**src/rtl/datapath_param.sv**
```systemverilog
// Parametrised accumulator/register-file datapath with command handshake,
// two-beat register-pair load, decimal adjust, rotates and branch evaluation.
module datapath_param #(
  parameter int unsigned WIDTH    = 4,
  parameter int unsigned NUM_REGS = 16
) (
  input  logic                        clock,
  input  logic                        reset_n,
  input  logic                        cmd_valid,
  output logic                        cmd_ready,
  input  logic [3:0]                  cmd_op,
  input  logic [$clog2(NUM_REGS)-1:0] cmd_idx,
  input  logic [WIDTH-1:0]            cmd_imm,
  input  logic [WIDTH-1:0]            data_in,
  input  logic                        data_valid,
  input  logic                        test,
  output logic [WIDTH-1:0]            acc,
  output logic                        carry,
  output logic [WIDTH-1:0]            regval,
  output logic [2*WIDTH-1:0]          pair_out,
  output logic                        take_branch,
  output logic                        done
);

  localparam int unsigned IDX_W = $clog2(NUM_REGS);
  localparam logic [IDX_W-1:0] IDX_ONE = IDX_W'(1);
  localparam logic [WIDTH-1:0] ONE     = WIDTH'(1);

  localparam logic [1:0] ST_IDLE      = 2'd0;
  localparam logic [1:0] ST_PAIR_EVEN = 2'd1;
  localparam logic [1:0] ST_PAIR_ODD  = 2'd2;

  localparam logic [3:0] OP_LDM = 4'h1;
  localparam logic [3:0] OP_LD  = 4'h2;
  localparam logic [3:0] OP_XCH = 4'h3;
  localparam logic [3:0] OP_ADD = 4'h4;
  localparam logic [3:0] OP_SUB = 4'h5;
  localparam logic [3:0] OP_INC = 4'h6;
  localparam logic [3:0] OP_CLB = 4'h7;
  localparam logic [3:0] OP_TCC = 4'h8;
  localparam logic [3:0] OP_DAA = 4'h9;
  localparam logic [3:0] OP_RAL = 4'hA;
  localparam logic [3:0] OP_RAR = 4'hB;
  localparam logic [3:0] OP_FIM = 4'hC;
  localparam logic [3:0] OP_JCN = 4'hD;
  localparam logic [3:0] OP_ISZ = 4'hE;

  logic [WIDTH-1:0] regs_q [NUM_REGS];
  logic [WIDTH-1:0] acc_q, acc_d;
  logic             carry_q, carry_d;
  logic             tb_q, tb_d;
  logic             done_q, done_d;
  logic [1:0]       state_q, state_d;
  logic [IDX_W-1:0] idx_q, idx_d;
  logic [1:0]       test_sync_q;

  logic             we;
  logic [IDX_W-1:0] waddr;
  logic [WIDTH-1:0] wdata;
  logic [WIDTH-1:0] rv, rv_inc;
  logic [WIDTH:0]   sum;
  logic [4:0]       nib_sum;
  logic [3:0]       cond;
  logic             t;
  logic             test_s;
  logic             accept;

  assign test_s    = test_sync_q[1];
  assign cmd_ready = (state_q == ST_IDLE);
  assign accept    = cmd_valid && cmd_ready;
  assign rv        = regs_q[cmd_idx];
  assign rv_inc    = rv + ONE;
  assign cond      = cmd_imm[3:0];

  assign regval      = rv;
  assign pair_out    = {regs_q[cmd_idx & ~IDX_ONE], regs_q[cmd_idx | IDX_ONE]};
  assign acc         = acc_q;
  assign carry       = carry_q;
  assign take_branch = tb_q;
  assign done        = done_q;

  always_comb begin
    acc_d   = acc_q;
    carry_d = carry_q;
    tb_d    = tb_q;
    done_d  = 1'b0;
    state_d = state_q;
    idx_d   = idx_q;
    we      = 1'b0;
    waddr   = cmd_idx;
    wdata   = rv;
    sum     = '0;
    nib_sum = '0;
    t       = 1'b0;
    case (state_q)
      ST_IDLE: begin
        if (accept) begin
          done_d = (cmd_op != OP_FIM);
          case (cmd_op)
            OP_LDM: acc_d = cmd_imm;
            OP_LD:  acc_d = rv;
            OP_XCH: begin
              acc_d = rv;
              we    = 1'b1;
              wdata = acc_q;
            end
            OP_ADD: begin
              sum              = {1'b0, acc_q} + {1'b0, rv} + {{WIDTH{1'b0}}, carry_q};
              {carry_d, acc_d} = sum;
            end
            OP_SUB: begin
              // carry set means no borrow
              sum              = {1'b0, acc_q} + {1'b0, ~rv} + {{WIDTH{1'b0}}, ~carry_q};
              {carry_d, acc_d} = sum;
            end
            OP_INC: begin
              we    = 1'b1;
              wdata = rv_inc;
            end
            OP_CLB: begin
              acc_d   = '0;
              carry_d = 1'b0;
            end
            OP_TCC: begin
              acc_d   = {{(WIDTH-1){1'b0}}, carry_q};
              carry_d = 1'b0;
            end
            OP_DAA: begin
              if (acc_q[3:0] > 4'd9 || carry_q) begin
                nib_sum    = {1'b0, acc_q[3:0]} + 5'd6;
                acc_d[3:0] = nib_sum[3:0];
                if (nib_sum[4]) carry_d = 1'b1;
              end
            end
            OP_RAL: {carry_d, acc_d} = {acc_q, carry_q};
            OP_RAR: {acc_d, carry_d} = {carry_q, acc_q};
            OP_FIM: begin
              state_d = ST_PAIR_EVEN;
              idx_d   = cmd_idx;
            end
            OP_JCN: begin
              t    = (cond[2] && (acc_q == '0)) || (cond[1] && carry_q) || (cond[0] && !test_s);
              tb_d = cond[3] ? !t : t;
            end
            OP_ISZ: begin
              we    = 1'b1;
              wdata = rv_inc;
              tb_d  = (rv_inc != '0);
            end
            default: ;
          endcase
        end
      end
      ST_PAIR_EVEN: begin
        if (data_valid) begin
          we      = 1'b1;
          waddr   = idx_q & ~IDX_ONE;
          wdata   = data_in;
          state_d = ST_PAIR_ODD;
        end
      end
      ST_PAIR_ODD: begin
        if (data_valid) begin
          we      = 1'b1;
          waddr   = idx_q | IDX_ONE;
          wdata   = data_in;
          state_d = ST_IDLE;
          done_d  = 1'b1;
        end
      end
      default: state_d = ST_IDLE;
    endcase
  end

  always_ff @(posedge clock or negedge reset_n) begin
    if (!reset_n) begin
      acc_q       <= '0;
      carry_q     <= 1'b1;
      tb_q        <= 1'b0;
      done_q      <= 1'b0;
      state_q     <= ST_IDLE;
      idx_q       <= '0;
      test_sync_q <= 2'b11;
    end else begin
      acc_q       <= acc_d;
      carry_q     <= carry_d;
      tb_q        <= tb_d;
      done_q      <= done_d;
      state_q     <= state_d;
      idx_q       <= idx_d;
      test_sync_q <= {test_sync_q[0], test};
    end
  end

  always_ff @(posedge clock or negedge reset_n) begin
    if (!reset_n) begin
      for (int i = 0; i < NUM_REGS; i++) regs_q[i] <= '0;
    end else if (we) begin
      regs_q[waddr] <= wdata;
    end
  end

endmodule

```
**config.mk**
```make
export PLATFORM = asap7
export DESIGN_NAME = datapath_param
export DESIGN_NICKNAME = d
export VERILOG_FILES = /design/src/rtl/datapath_param.sv
export SDC_FILE = /design/constraint.sdc
export NUM_CORES = 1
export LEC_CHECK = 0
export ABC_AREA = 1
export BUFFER_PORTS_ARGS = -buffer_cell BUFx3_ASAP7_75t_R
export CELL_PAD_IN_SITES_DETAIL_PLACEMENT = 0
export CELL_PAD_IN_SITES_GLOBAL_PLACEMENT = 1
export CORE_ASPECT_RATIO = 1.2
export CORE_MARGIN = 3
export CORE_UTILIZATION = 45
export CORNER = TC
export DETAILED_ROUTE_END_ITERATION = 7
export GPL_ROUTABILITY_DRIVEN = 0
export GPL_TIMING_DRIVEN = 1
export PLACE_DENSITY_LB_ADDON = 0.15
export SETUP_SLACK_MARGIN = 50.0
export SYNTH_ARGS = -nofsm -noshare
export SYNTH_HDL_FRONTEND = slang
export SYNTH_SLANG_ARGS = --single-unit
```
**constraint.sdc**
```tcl
# times in ps, capacitances in fF
create_clock -name clock -period 1120 [get_ports clock]
set_clock_uncertainty 5 [all_clocks]
set_input_delay 112 -clock clock [delete_from_list [all_inputs] [get_ports clock]]
set_output_delay 112 -clock clock [all_outputs]
set_load 2 [all_outputs]
```
* Word level (Yosys, flattened, before mapping)
Index checks and enable logic that the tools add are counted.
** Cells by class
- $add $sub $neg :: 6
- $mul :: 0
- Divide/modulo/power cells :: 0
- Magnitude comparators :: 6
- Equal/unequal tests :: 23
- Shifts and indexed selects :: 0
- Mux-type cells :: 37
- Bitwise operators :: 6
- Reductions and logical operators :: 26
** Operators by type and width (count)
- 64-bit bitwise mux :: 1
- 4-bit binary-select mux with 4-bit select :: 3
- 4-bit two-way mux :: 12
- 4-bit one-hot mux with 9 select lines :: 1
- 4-bit equality test (second input constant) :: 7
- 4-bit one-hot mux with 2 select lines :: 3
- 5-bit >= comparator (second input constant) :: 4
- 4-bit NOT with 5-bit output :: 4
- 4-bit demux with 4-bit select :: 1
- 4-bit by 3-bit equality test with 1-bit output (second input constant) :: 4
- 4-bit by 4-bit adder with 5-bit output :: 2
- 5-bit by 1-bit adder with 5-bit output :: 2
- 9-bit nonzero test :: 1
- 4-bit by 2-bit equality test with 1-bit output (second input constant) :: 2
- 2-bit two-way mux :: 4
- 2-bit != test (second input constant) :: 4
- 4-bit AND reduction :: 2
- 2-bit OR reduction :: 4
- 1-bit two-way mux :: 7
- 1-bit one-hot mux with 2 select lines :: 3
- 1-bit one-hot mux with 6 select lines :: 1
- 2-bit one-hot mux with 3 select lines :: 1
- 3-bit AND reduction :: 2
- 6-bit nonzero test :: 1
- other kinds (20) :: 28
** Storage, ports and cells
- Register bits :: 79
- Latch bits :: 0
- Memory bits (writable) :: 0
- Memory bits (read-only) :: 0
- Bits of input ports :: 21
- Memories :: 0

* Depth between registers and ports, before layout
Gate-level depths: netlist (run 1).
- Depth after elaboration :: 9
- Mapped depth :: 17

* Worst setup path after synthesis (run 1)
No wires, ideal clock.
- Path kind :: input to output
- Start point :: input cmd_idx[2]
- End point :: output pair_out[0]
- Arrival :: 359.4 ps
- Data required time :: 1003.0 ps
- Setup slack :: 643.6 ps
- Cell stages on the path :: 9
- Path buffers :: 6
- Path through :: BUFx12f -> BUFx12f -> BUFx6f -> BUFx2 -> BUFx2 -> BUFx2 -> AO21x1 -> AO21x1 -> AO32x1
** On the way
- Longest elaborated chain between the ends :: 4
** Ends and longest elaborated chain
- from (decl) :: line 12 : input logic [$clog2(NUM_REGS)-1:0] cmd_idx,
- 4-bit NOT with 5-bit output (implied by the code) :: line 76 : assign pair_out = {regs_q[cmd_idx & ~IDX_ONE], regs_q[cmd_idx | IDX_ONE]};
- 4-bit binary-select mux with 4-bit select :: line 76
- 4-bit two-way mux (implied by the code) (2 in a row) :: line 76
- to (decl) :: line 20 : output logic [2*WIDTH-1:0] pair_out,
Every way passes these cells. The select of a mux whose other input is x is not followed.

* Worst setup path after layout (run 1)
- Start point :: input cmd_idx[2]
- End point :: output regval[0]
** On the way
- Longest elaborated chain between the ends :: 4
** Ends and longest elaborated chain
- 4-bit NOT with 5-bit output (implied by the code) :: line 71 : assign rv = regs_q[cmd_idx];
- 4-bit binary-select mux with 4-bit select :: line 71
- 4-bit two-way mux (implied by the code) (2 in a row) :: line 71
- to (decl) :: line 19 : output logic [WIDTH-1:0] regval,
Every way passes these cells. The select of a mux whose other input is x is not followed.

==> results of run 1 <==
==> cell families (layout without fill, tap and decap cells) <==
| group | count (synthesis) | after routing | synth area share |
|---|---|---|---|
| AOI/OAI and AO/OA | 264 | 264 | 0.3029 |
| xor gates and xnor gates | 5 | 5 | 0.008473 |
| adders and majority gates | 5 | 5 | 0.008473 |
| buffers and inverters | 128 | 149 | 0.08982 |
| DFF | 78 | 78 | 0.3124 |
| other | 1 | 78 | 0.0004622 |
| and+or+nand+nor | 280 | 280 | 0.2775 |
==> routing by layer <==
layer,part of all wire,wire length (um),vias to the layer above
M1,-,-,2606
M6,0,0,2
M2,0.37,843,3864
M3,0.54,1252,292
M4,0.075,172,44
M7,0.00043,1,-
M5,0.016,36,2
==> path summary, 6_finish.rpt <==
check	start	cells after the start	endpoint	slack, ps
hold / removal	test	1	test_sync_q[0]$_DFF_PN1_	35
max in group asynchronous	reset_n	2	test_sync_q[0]$_DFF_PN1_	929
setup / recovery	cmd_idx[2]	8	regval[0]	542
setup reg to reg	regs_q[12]$_DFFE_PN0P_	12	regs_q[55]$_DFFE_PN0P_	691
hold reg to reg	test_sync_q[0]$_DFF_PN1_	1	test_sync_q[1]$_DFF_PN1_	41
min in group asynchronous	reset_n	1	acc[1]$_DFFE_PN0P_	36
==> power groups by stage <==
stage          registers, mW  logic, mW  clock network, mW
3_3_place_gp           0.133      0.167                  0
3_5_place_dp           0.133      0.168                  0
5_1_grt                0.132      0.176             0.0607
2_1_floorplan          0.125      0.150                  0
6_report               0.130      0.168             0.0572
4_1_cts                0.131      0.169             0.0579
==> area by class of cell <==
| class | count | share of cell area |
|---|---|---|
| clock inverter | 5 | 0.006533 |
| inverter | 92 | 0.04133 |
| tap | 114 | 0.03238 |
| clock buffer | 11 | 0.01292 |
| tie | 78 | 0.03323 |
| sequential | 78 | 0.2880 |
| multi-input combinational | 554 | 0.5506 |
| timing repair buffer | 41 | 0.03494 |
==> synthesized netlist by cell type <==
master,n,area (um^2)
XOR2x2,4,0.6415
FAx1,2,0.4082
INVx4,2,0.1750
AOI22x1,2,0.2916
NAND3x1,14,2.245
OR4x1,1,0.1021
NAND2x1,70,6.124
AOI211x1,1,0.1750
AO21x1,72,6.299
NAND2x2,7,1.021
AND3x1,13,1.137
NOR2x1,72,6.299
AOI21x1,111,12.95
AND5x1,4,0.4666
BUFx3,4,0.3499
DFFASRHQNx1,78,29.57
OA22x2,1,0.1458
OAI21x1,46,5.365
OA211x2,2,0.2333
NOR3x1,2,0.3208
INVx3,1,0.07290
BUFx6f,6,0.8748
AND2x4,1,0.1458
AO22x1,2,0.2624
INVx1,88,3.849
TIEHIx1,1,0.04374
OR2x2,8,0.6998
AND2x2,79,6.911
XNOR2x2,1,0.1604
AO221x1,2,0.2916
OA21x2,18,1.837
AO32x1,7,0.8165
OR3x1,9,0.7873
INVx8,1,0.1458
BUFx2,20,1.458
BUFx12f,6,1.575
MAJx2,3,0.3937
==> sequential cells by signal (all words and copies together), names as in the netlist <==
name / count
acc: 4
take_branch: 1
test_sync_q: 2
carry: 1
state_q: 2
regs_q: 64
done: 1
idx_q: 3
==> impl_metrics.ini, run 1 <==
[outcome]
status = complete, no violations

[placement]
placed_cell_area_um2 = 100.7
dp_hpwl_um = 1757
placed_cells = 957
place_ws_ps = 502.2
io_buffers = 40

[logic_synthesis]
synth_area_per_cell_um2 = 0.1244
netlist_instances = 761
ys_seq_area_frac = 0.3124
syn_area_um2 = 94.64
synth_warnings = 1
ys_types = 37
ys_seq_elements = 78

[timing]
fin_ws_ps = 541.8
finalSetupTns_ps = 0
slew_viol_final = 0
fin_crit_sh = 0.5163
slew_headroom = 0.3077
whs_ps = 35.08
rsz0062_at_grt = no
worstMarginPinSlew_ps = 221.5
finalSetupViolCount = 0
fmax_mhz = 1729
period_minus_slack_ps = 578.2
finalHoldViolCount = 0

[clock_network]
cts_buffers = 9
cts.path.max_buffers = 2
hold_buffers = 0
cts_tree = done
root_buffer = BUFx4
cts_sinks = 78
clk_pin_slew_ps = 29
htreeDepth = 3
post-cts-setup-buffer-count = 0
post_cts_resized = 0
clkLatencyLatePin_ps = 67

[worst_setup_path]
crit_family = buffers and inverters
worstPathRequired_ps = 1003
arrival_ps = 461
crit_chain = BUFx3, INVx8, NAND2x1, NAND3x1, AOI21x1, OAI21x1, NAND2x2, BUFx3
cp-end-kind = output port
cp_max_fo = 51
timing.critical_path.buf_inv = 3
cpPeakStageDelay_ps = 69
cp-start-kind = input port
worstSetupPathType = in2out
worst_path_max_delay_cell = BUFx3
crit_path_frequent_cell = BUFx3

[layout]
layout_common_cells = 111 x AOI21x1, 88 x INVx1, 79 x AND2x2
insertedDiodeCount = 0
fin_nets = 877
multi_input_area_um2 = 56.53
area_growth_pct = 8.473
regArea_um2 = 29.57
fill_cells = 1140
final_common_cell = AOI21x1
drive_above_1_share = 0.2154
stdcell_count = 973
fin_area_um2 = 102.7
final_util = 0.5063

[drt]
wl_um = 2307
dr.pass1.iters = 4
wl_per_cell_um = 2.371
drt_iter0_markers = 125
drcViolationCount = 0
drt.antenna.violating_nets = 0
num_vias = 6810
vias_per_cell = 6.999

[floorplanning]
fp.dieH_um = 21.89
dieArea_um2 = 421.0
start_util = 0.4667
num_rows = 57
io_pins = 41
core_area_um2 = 202.8
die_w_um = 19.24

[power]
p_sw_uw = 151.9
power_uw = 355.0
p_seq_frac = 0.367
p_comb_frac = 0.472
vdd_drop_max_mv = 1.010
swShare = 0.4279
p_leak_nw = 69.54
intPower_uw = 203.0
pwr_density_cell_nw_per_um2 = 3459
p_clk_frac = 0.161

[global_route]
grt_util_m3 = 0.1482
grt_pass1_vias = 6404
gr-usage-m2 = 0.1399
grt_usage = 0.06604
grt.busiest_layer = M3
use_m4 = 0.01690
grt_pass1_wl_um = 3543
grt_remaining_overflow = 0
grt_start_max_net_pins = 58

[min_path]
holdCritPathClass = in2reg

[run]
max_cap_viol_count = 0
No activity file was read; power rests on OpenSTA's default activity.
==> run 2, diff against run 1 <==
--- a/config.mk
+++ b/config.mk
@@ -5,7 +5,7 @@
 export SDC_FILE = /design/constraint.sdc
 export NUM_CORES = 1
 export LEC_CHECK = 0
-export ABC_AREA = 1
+export ABC_AREA = 0
 export BUFFER_PORTS_ARGS = -buffer_cell BUFx3_ASAP7_75t_R
 export CELL_PAD_IN_SITES_DETAIL_PLACEMENT = 0
 export CELL_PAD_IN_SITES_GLOBAL_PLACEMENT = 1
==> constraint.sdc (replaced) <==
# times in ps, capacitances in fF
create_clock -name clock -period 560 [get_ports clock]
set_clock_uncertainty 5 [all_clocks]
set_input_delay 56 -clock clock [delete_from_list [all_inputs] [get_ports clock]]
set_output_delay 56 -clock clock [all_outputs]
set_load 2 [all_outputs]
==> run 2 against run 1 <==
- cell count is 13% lower
- area after synthesis is 14% lower
- synthesized cell count is 16% lower
- first-iteration DRC count is 44% higher
- clock power is 94% higher
- final area is 12% lower
- wire length is 12% lower
- non-clock buffer count is 16 higher
- die area is 9.9% lower
- critical path type is now in2reg
- largest power group unchanged
==> impl_metrics.ini, run 2 <==
[logic_synthesis]
ys_seq_area_frac = 0.3625
synth.top_cell.area_share = 0.3625
synth_warnings = 1
synth-xor-area-share = 0.02378
ys_seq_elements = 78
synth.top_cells.by_count = 92 x NAND2x1, 81 x OA21x2, 78 x DFFASRHQNx1, 71 x AO21x1, 66 x INVx1
yosysMostFrequentCell = NAND2x1
async_flop_share = 1.000
synthAdderAreaFrac = 0.01627
syn_area_um2 = 81.56
synth-main-ff-cell = DFFASRHQNx1
synthSimpleGateAreaFrac = 0.2040
ys_types = 40
synth_compound_area_frac = 0.3066
netlist_instances = 637
synth_comb_area_leader = compound AO/OA/AOI/OAI gates
synth_area_leaders = DFFASRHQNx1 36%, OA21x2 10%, NAND2x1 9.9%, AO21x1 7.6%, OA211x2 5.4%
yosys.area.top_type = DFFASRHQNx1
synth_area_per_cell_um2 = 0.1280

[global_route]
grt_remaining_overflow = 0
use_m4 = 0.01812
grt_start_max_net_pins = 51
grt.busiest_layer = M2
grt_pass1_vias = 5520
grt_usage = 0.06287
grt_util_m3 = 0.1350
grt_pass1_wl_um = 3066
gr-usage-m2 = 0.1352

[floorplanning]
die_w_um = 18.29
io_pins = 41
core_area_um2 = 175.4
num_rows = 53
fp.dieH_um = 20.75
dieArea_um2 = 379.4
start_util = 0.4650

[clock_network]
root_buffer = BUFx4
post-cts-setup-buffer-count = 0
cts.path.max_buffers = 2
clk_pin_slew_ps = 26
cts_sinks = 78
cts_tree = done
cts_buffers = 9
htreeDepth = 3
clkLatencyLatePin_ps = 66

[drt]
drcViolationCount = 0
num_vias = 6109
drt.antenna.violating_nets = 0
vias_per_cell = 7.221
wl_per_cell_um = 2.403
wl_um = 2033
drt_iter0_markers = 180
dr.pass1.iters = 4

[timing]
whs_ps = 8.136
finalSetupTns_ps = 0
finalSetupViolCount = 0
worstMarginPinSlew_ps = 179.7
finalHoldViolCount = 0
period_minus_slack_ps = 454.8
rsz0062_at_grt = no
slew_headroom = 0.4385
fin_crit_sh = 0.8121
slew_viol_final = 0
fmax_mhz = 2199

[worst_setup_path]
r2r_end = carry$_DFFE_PN1P_
cp-start-kind = input port
cp-end-kind = flip-flop
critical_path.startpoint = cmd_idx[2]
reg2reg_slack_ps = 108
worst-r2r-cell-count = 12
worstPathRequired_ps = 600
worstSetupPathType = in2reg
regToRegStartpoint = regs_q[1]$_DFFE_PN0P_
arrival_ps = 495
cp_max_fo = 31

[placement]
io_buffers = 40
dp_hpwl_um = 1519
placed_cell_area_um2 = 88.82

[layout]
regArea_um2 = 29.57
layout_common_cells = 92 x NAND2x1, 81 x OA21x2, 78 x DFFASRHQNx1, 78 x TIEHIx1, 71 x AO21x1
final_common_cell = NAND2x1
area_growth_pct = 11.35
fin_area_um2 = 90.82
fill_cells = 976
drive_above_1_share = 0.3419
insertedDiodeCount = 0
largest_reg_flops = 64
largest-register = regs_q
fin_nets = 758
multi_input_area_um2 = 44.91

[run]
max_cap_viol_count = 0

[outcome]
status = complete, no violations

[min_path]
holdCritPathClass = in2async

[power]
pwr_density_cell_nw_per_um2 = 7871
p_leak_nw = 62.83
vdd_drop_max_mv = 2.037
power_uw = 714.8
[run 2: cell types whose count changed after synthesis, sizes merged, moves of 25 or more]
cell,change
AND2,-50
AOI21,-102
INV,-25
NOR2,-52
OA21,+63
OA211,+36
OAI21,-40
[run 2: worst max path at each step]
stage                        endpoint  slack, ps  cells past startpoint
finish              carry$_DFFE_PN1P_        105                     14
global route        carry$_DFFE_PN1P_         93                     12
CTS                 carry$_DFFE_PN1P_        108                     12
detailed placement  carry$_DFFE_PN1P_         37                     14
global placement    carry$_DFFE_PN1P_         39                     14
floorplan           carry$_DFFE_PN1P_         87                     15
[run 2: cell type report]
class	instances	area share
Multi-Input combinational cell	444	0.4945
Tap cell	106	0.03403
Timing Repair Buffer	57	0.05635
Clock inverter	2	0.001766
Inverter	67	0.03243
Tie cell	78	0.03757
Clock buffer	14	0.01782
Sequential cell	78	0.3256
[run 2: report_power, final]
part	internal, mW	switching (mW)
combinational	0.182	0.152
sequential	0.224	0.0462
clock	0.0532	0.0581
total	0.459	0.256
[run 2: logic make-up after synthesis]
logic type | Yosys count
other | 1
adder cells (fa/ha/maj) | 9
AO/OA/AOI/OAI | 235
XOR/XNOR | 12
flip-flops | 78
buffers and inverters | 114
AND/OR/NAND/NOR | 188
[run 2: critical path, stage by stage]
cell	delay (ps)
BUFx3	45
BUFx6f	41
NAND2x1	10
OA211x2	35
AO21x1	25
AO22x2	29
OR2x2	41
FAx1	40
INVx1	19
MAJx2	32
MAJx2	27
OR3x1	28
OA211x2	38
OAI22x1	15
[run 2: repair_timing]
| action | in CTS | in global routing |
|---|---|---|
| endpoints found under the hold margin | 26 | 0 |
| hold buffers | 3 | 0 |
| resized for setup | 0 | 0 |
[run 2: routing by layer]
| metal | part of all wire | wire length, um |
|---|---|---|
| M2 | 0.38 | 772 |
| M3 | 0.52 | 1053 |
| M4 | 0.080 | 162 |
| M5 | 0.022 | 44 |
| M6 | 0 | 0 |
| M7 | 0 | 0 |
[run 2: stage by stage]
stage | setup WS (ps) | cells | util
floorplan | 87.05 | 714 | -
global placement | 38.75 | 827 | 0.5064
detailed placement | 36.52 | 827 | 0.5064
CTS | 107.9 | 846 | 0.5177
global route | 92.69 | 846 | 0.5177
finish | 105.2 | 846 | 0.5177
==> run 3, diff against run 2 <==
--- a/config.mk
+++ b/config.mk
@@ -11,7 +11,7 @@
 export CELL_PAD_IN_SITES_GLOBAL_PLACEMENT = 1
 export CORE_ASPECT_RATIO = 1.2
 export CORE_MARGIN = 3
-export CORE_UTILIZATION = 45
+export CORE_UTILIZATION = 44
 export CORNER = TC
 export DETAILED_ROUTE_END_ITERATION = 7
 export GPL_ROUTABILITY_DRIVEN = 0
==> constraint.sdc (replaced) <==
# times in ps, capacitances in fF
create_clock -name clock -period 390 [get_ports clock]
set_clock_uncertainty 5 [all_clocks]
set_input_delay 39 -clock clock [delete_from_list [all_inputs] [get_ports clock]]
set_output_delay 39 -clock clock [all_outputs]
set_load 2 [all_outputs]
==> run 3 against run 2 <==
- the run now ends with negative setup slack unresolved
- hold slack improved by 0.53 ps
- sequential share of layout area decreased by 3.3 points
- wire length increased by 8.4%
- setup slack got worse by 150 ps
==> impl_metrics.ini, run 3 (synthesized netlist as in run 2, its figures left out) <==
[outcome]
violations = negative setup slack
status = finished, violations left

[layout]
insertedDiodeCount = 0
final_common_cell = BUFx3
layout_common_cells = 113 x BUFx3, 90 x NAND2x1, 81 x OA21x2
fill_cells = 1019
area_growth_pct = 23.94
regArea_um2 = 29.57
drive_above_1_share = 0.4245
stdcell_count = 942
fin_nets = 852
largest-register = regs_q
largest_reg_flops = 64
fin_area_um2 = 101.1
multi_input_area_um2 = 45.20

[placement]
dp_hpwl_um = 1672
io_buffers = 40
placed_cell_area_um2 = 95.38
placed_cells = 897
place_ws_ps = -68.76

[worst_setup_path]
cp-end-kind = flip-flop
cp-start-kind = flip-flop
reg2reg_slack_ps = -42
worstPathRequired_ps = 433
cp_max_fo = 2
regToRegStartpoint = regs_q[12]$_DFFE_PN0P_
r2r_end = carry$_DFFE_PN1P_
cpPeakStageDelay_ps = 78
crit_path_frequent_cell = MAJx2
worst-r2r-cell-count = 12
critical_path.startpoint = regs_q[12]$_DFFE_PN0P_
worstSetupPathType = reg2reg
worst_path_max_delay_cell = DFFASRHQNx1
crit_path_end = carry$_DFFE_PN1P_
crit_chain = NAND2x2, OA211x2, OR3x1, AO32x1, MAJx2, FAx1, INVx1, MAJx2, MAJx2, OR3x1, OA211x2, OAI22x1
arrival_ps = 475

[timing]
worstMarginPinSlew_ps = 112.1
slew_headroom = 0.6498
finalHoldViolCount = 0
fmax_mhz = 2314
finalSetupViolCount = 52
period_minus_slack_ps = 432.2
fin_crit_sh = 1.108
finalSetupTns_ps = -1426
fin_ws_ps = -42.18
slew_viol_final = 0
rsz0062_at_grt = yes

[min_path]
holdCritPathClass = in2async

[power]
p_leak_nw = 77.42
pwr_density_cell_nw_per_um2 = 11300
vdd_drop_max_mv = 3.147
power_mw = 1.143

[global_route]
grt_pass1_wl_um = 3303
grt_pass1_vias = 6028
grt_remaining_overflow = 0
grt_start_max_net_pins = 47
grt_usage = 0.06786

[drt]
wl_per_cell_um = 2.339
vias_per_cell = 6.977
drcViolationCount = 0
num_vias = 6572
dr.pass1.iters = 4
drt_iter0_markers = 170
drt.antenna.violating_nets = 0
wl_um = 2203

[run]
max_cap_viol_count = 0

[clock_network]
cts.path.max_buffers = 2
cts_tree = done
htreeDepth = 3
clk_pin_slew_ps = 26
cts_buffers = 9
clkLatencyLatePin_ps = 66
cts_sinks = 78
root_buffer = BUFx4

[floorplanning]
die_w_um = 18.43
io_pins = 41
dieArea_um2 = 385.4
fp.dieH_um = 20.91
core_area_um2 = 180.3
start_util = 0.4524
num_rows = 54
run 3: cell types whose count changed in the layout (fill, tap and decap cells not counted), moves of 2 or more:
| cell | previous run | this run |
|---|---|---|
| INVx1 | 66 | 64 |
| BUFx2 | 5 | 8 |
| NAND2x2 | 0 | 2 |
| BUFx3 | 51 | 113 |
| BUFx6f | 3 | 29 |
| NAND2x1 | 92 | 90 |
run 3: worst min-delay path by stage:
stage          startpoint                  endpoint  slack (ps)  depth (start not counted)
3_3_place_gp         test  test_sync_q[0]$_DFF_PN1_          38                          1
6_report          reset_n    regs_q[21]$_DFFE_PN0P_           9                          3
3_5_place_dp         test  test_sync_q[0]$_DFF_PN1_          38                          1
2_1_floorplan     reset_n         carry$_DFFE_PN1P_           7                          0
5_1_grt           reset_n    regs_q[21]$_DFFE_PN0P_           7                          3
4_1_cts        data_valid            done$_DFF_PN0_        0.01                          2
run 3: metal layers:
metal	vias to the layer above	global-route usage	wire [um]
M3	298	0.1509	1174
M6	0	0	0
M7	-	0	0
M1	2480	-	-
M4	30	0.01735	166
M5	0	0.01388	39
M2	3764	0.1439	823
run 3: repair_timing:
item                                    CTS  global route
resized for setup                        27            10
endpoints found under the hold margin    33             2
setup buffers                            12             6
gates cloned                              2             2
pin swaps                                19            11
hold buffers                              6             1
endpoints found under the setup margin   73            76
run 3: layout make-up:
cell class / count / area share
clock inverters: 3 / 0.002741
clock buffers: 13 / 0.01659
multi-input cells: 444 / 0.4471
flip-flops and latches: 78 / 0.2925
inverters: 67 / 0.02957
tie cells: 78 / 0.03375
repair buffers: 151 / 0.1465
well taps: 108 / 0.03116
run 3: stage by stage:
stage	hold WS [ps]	utilization
4_1_cts	0.01064	0.5545
6_report	8.666	0.5607
5_1_grt	7.257	0.5607
3_5_place_dp	38.28	0.5290
3_3_place_gp	38.20	0.5290
2_1_floorplan	7.332	-
run 3: critical path, delay by kind of cell, from the launching register on:
family,cells,cell delay [ps]
flip-flops,1,78
buffers and inverters,1,16
adder cells (fa/ha/maj),4,122
AND/OR/NAND/NOR,3,66
AO/OA/AOI/OAI,4,126
run 3: power by group:
part | switching (mW) | internal [mW]
clock network | 0.0879 | 0.0840
logic | 0.253 | 0.341
registers | 0.0547 | 0.321
total | 0.396 | 0.747
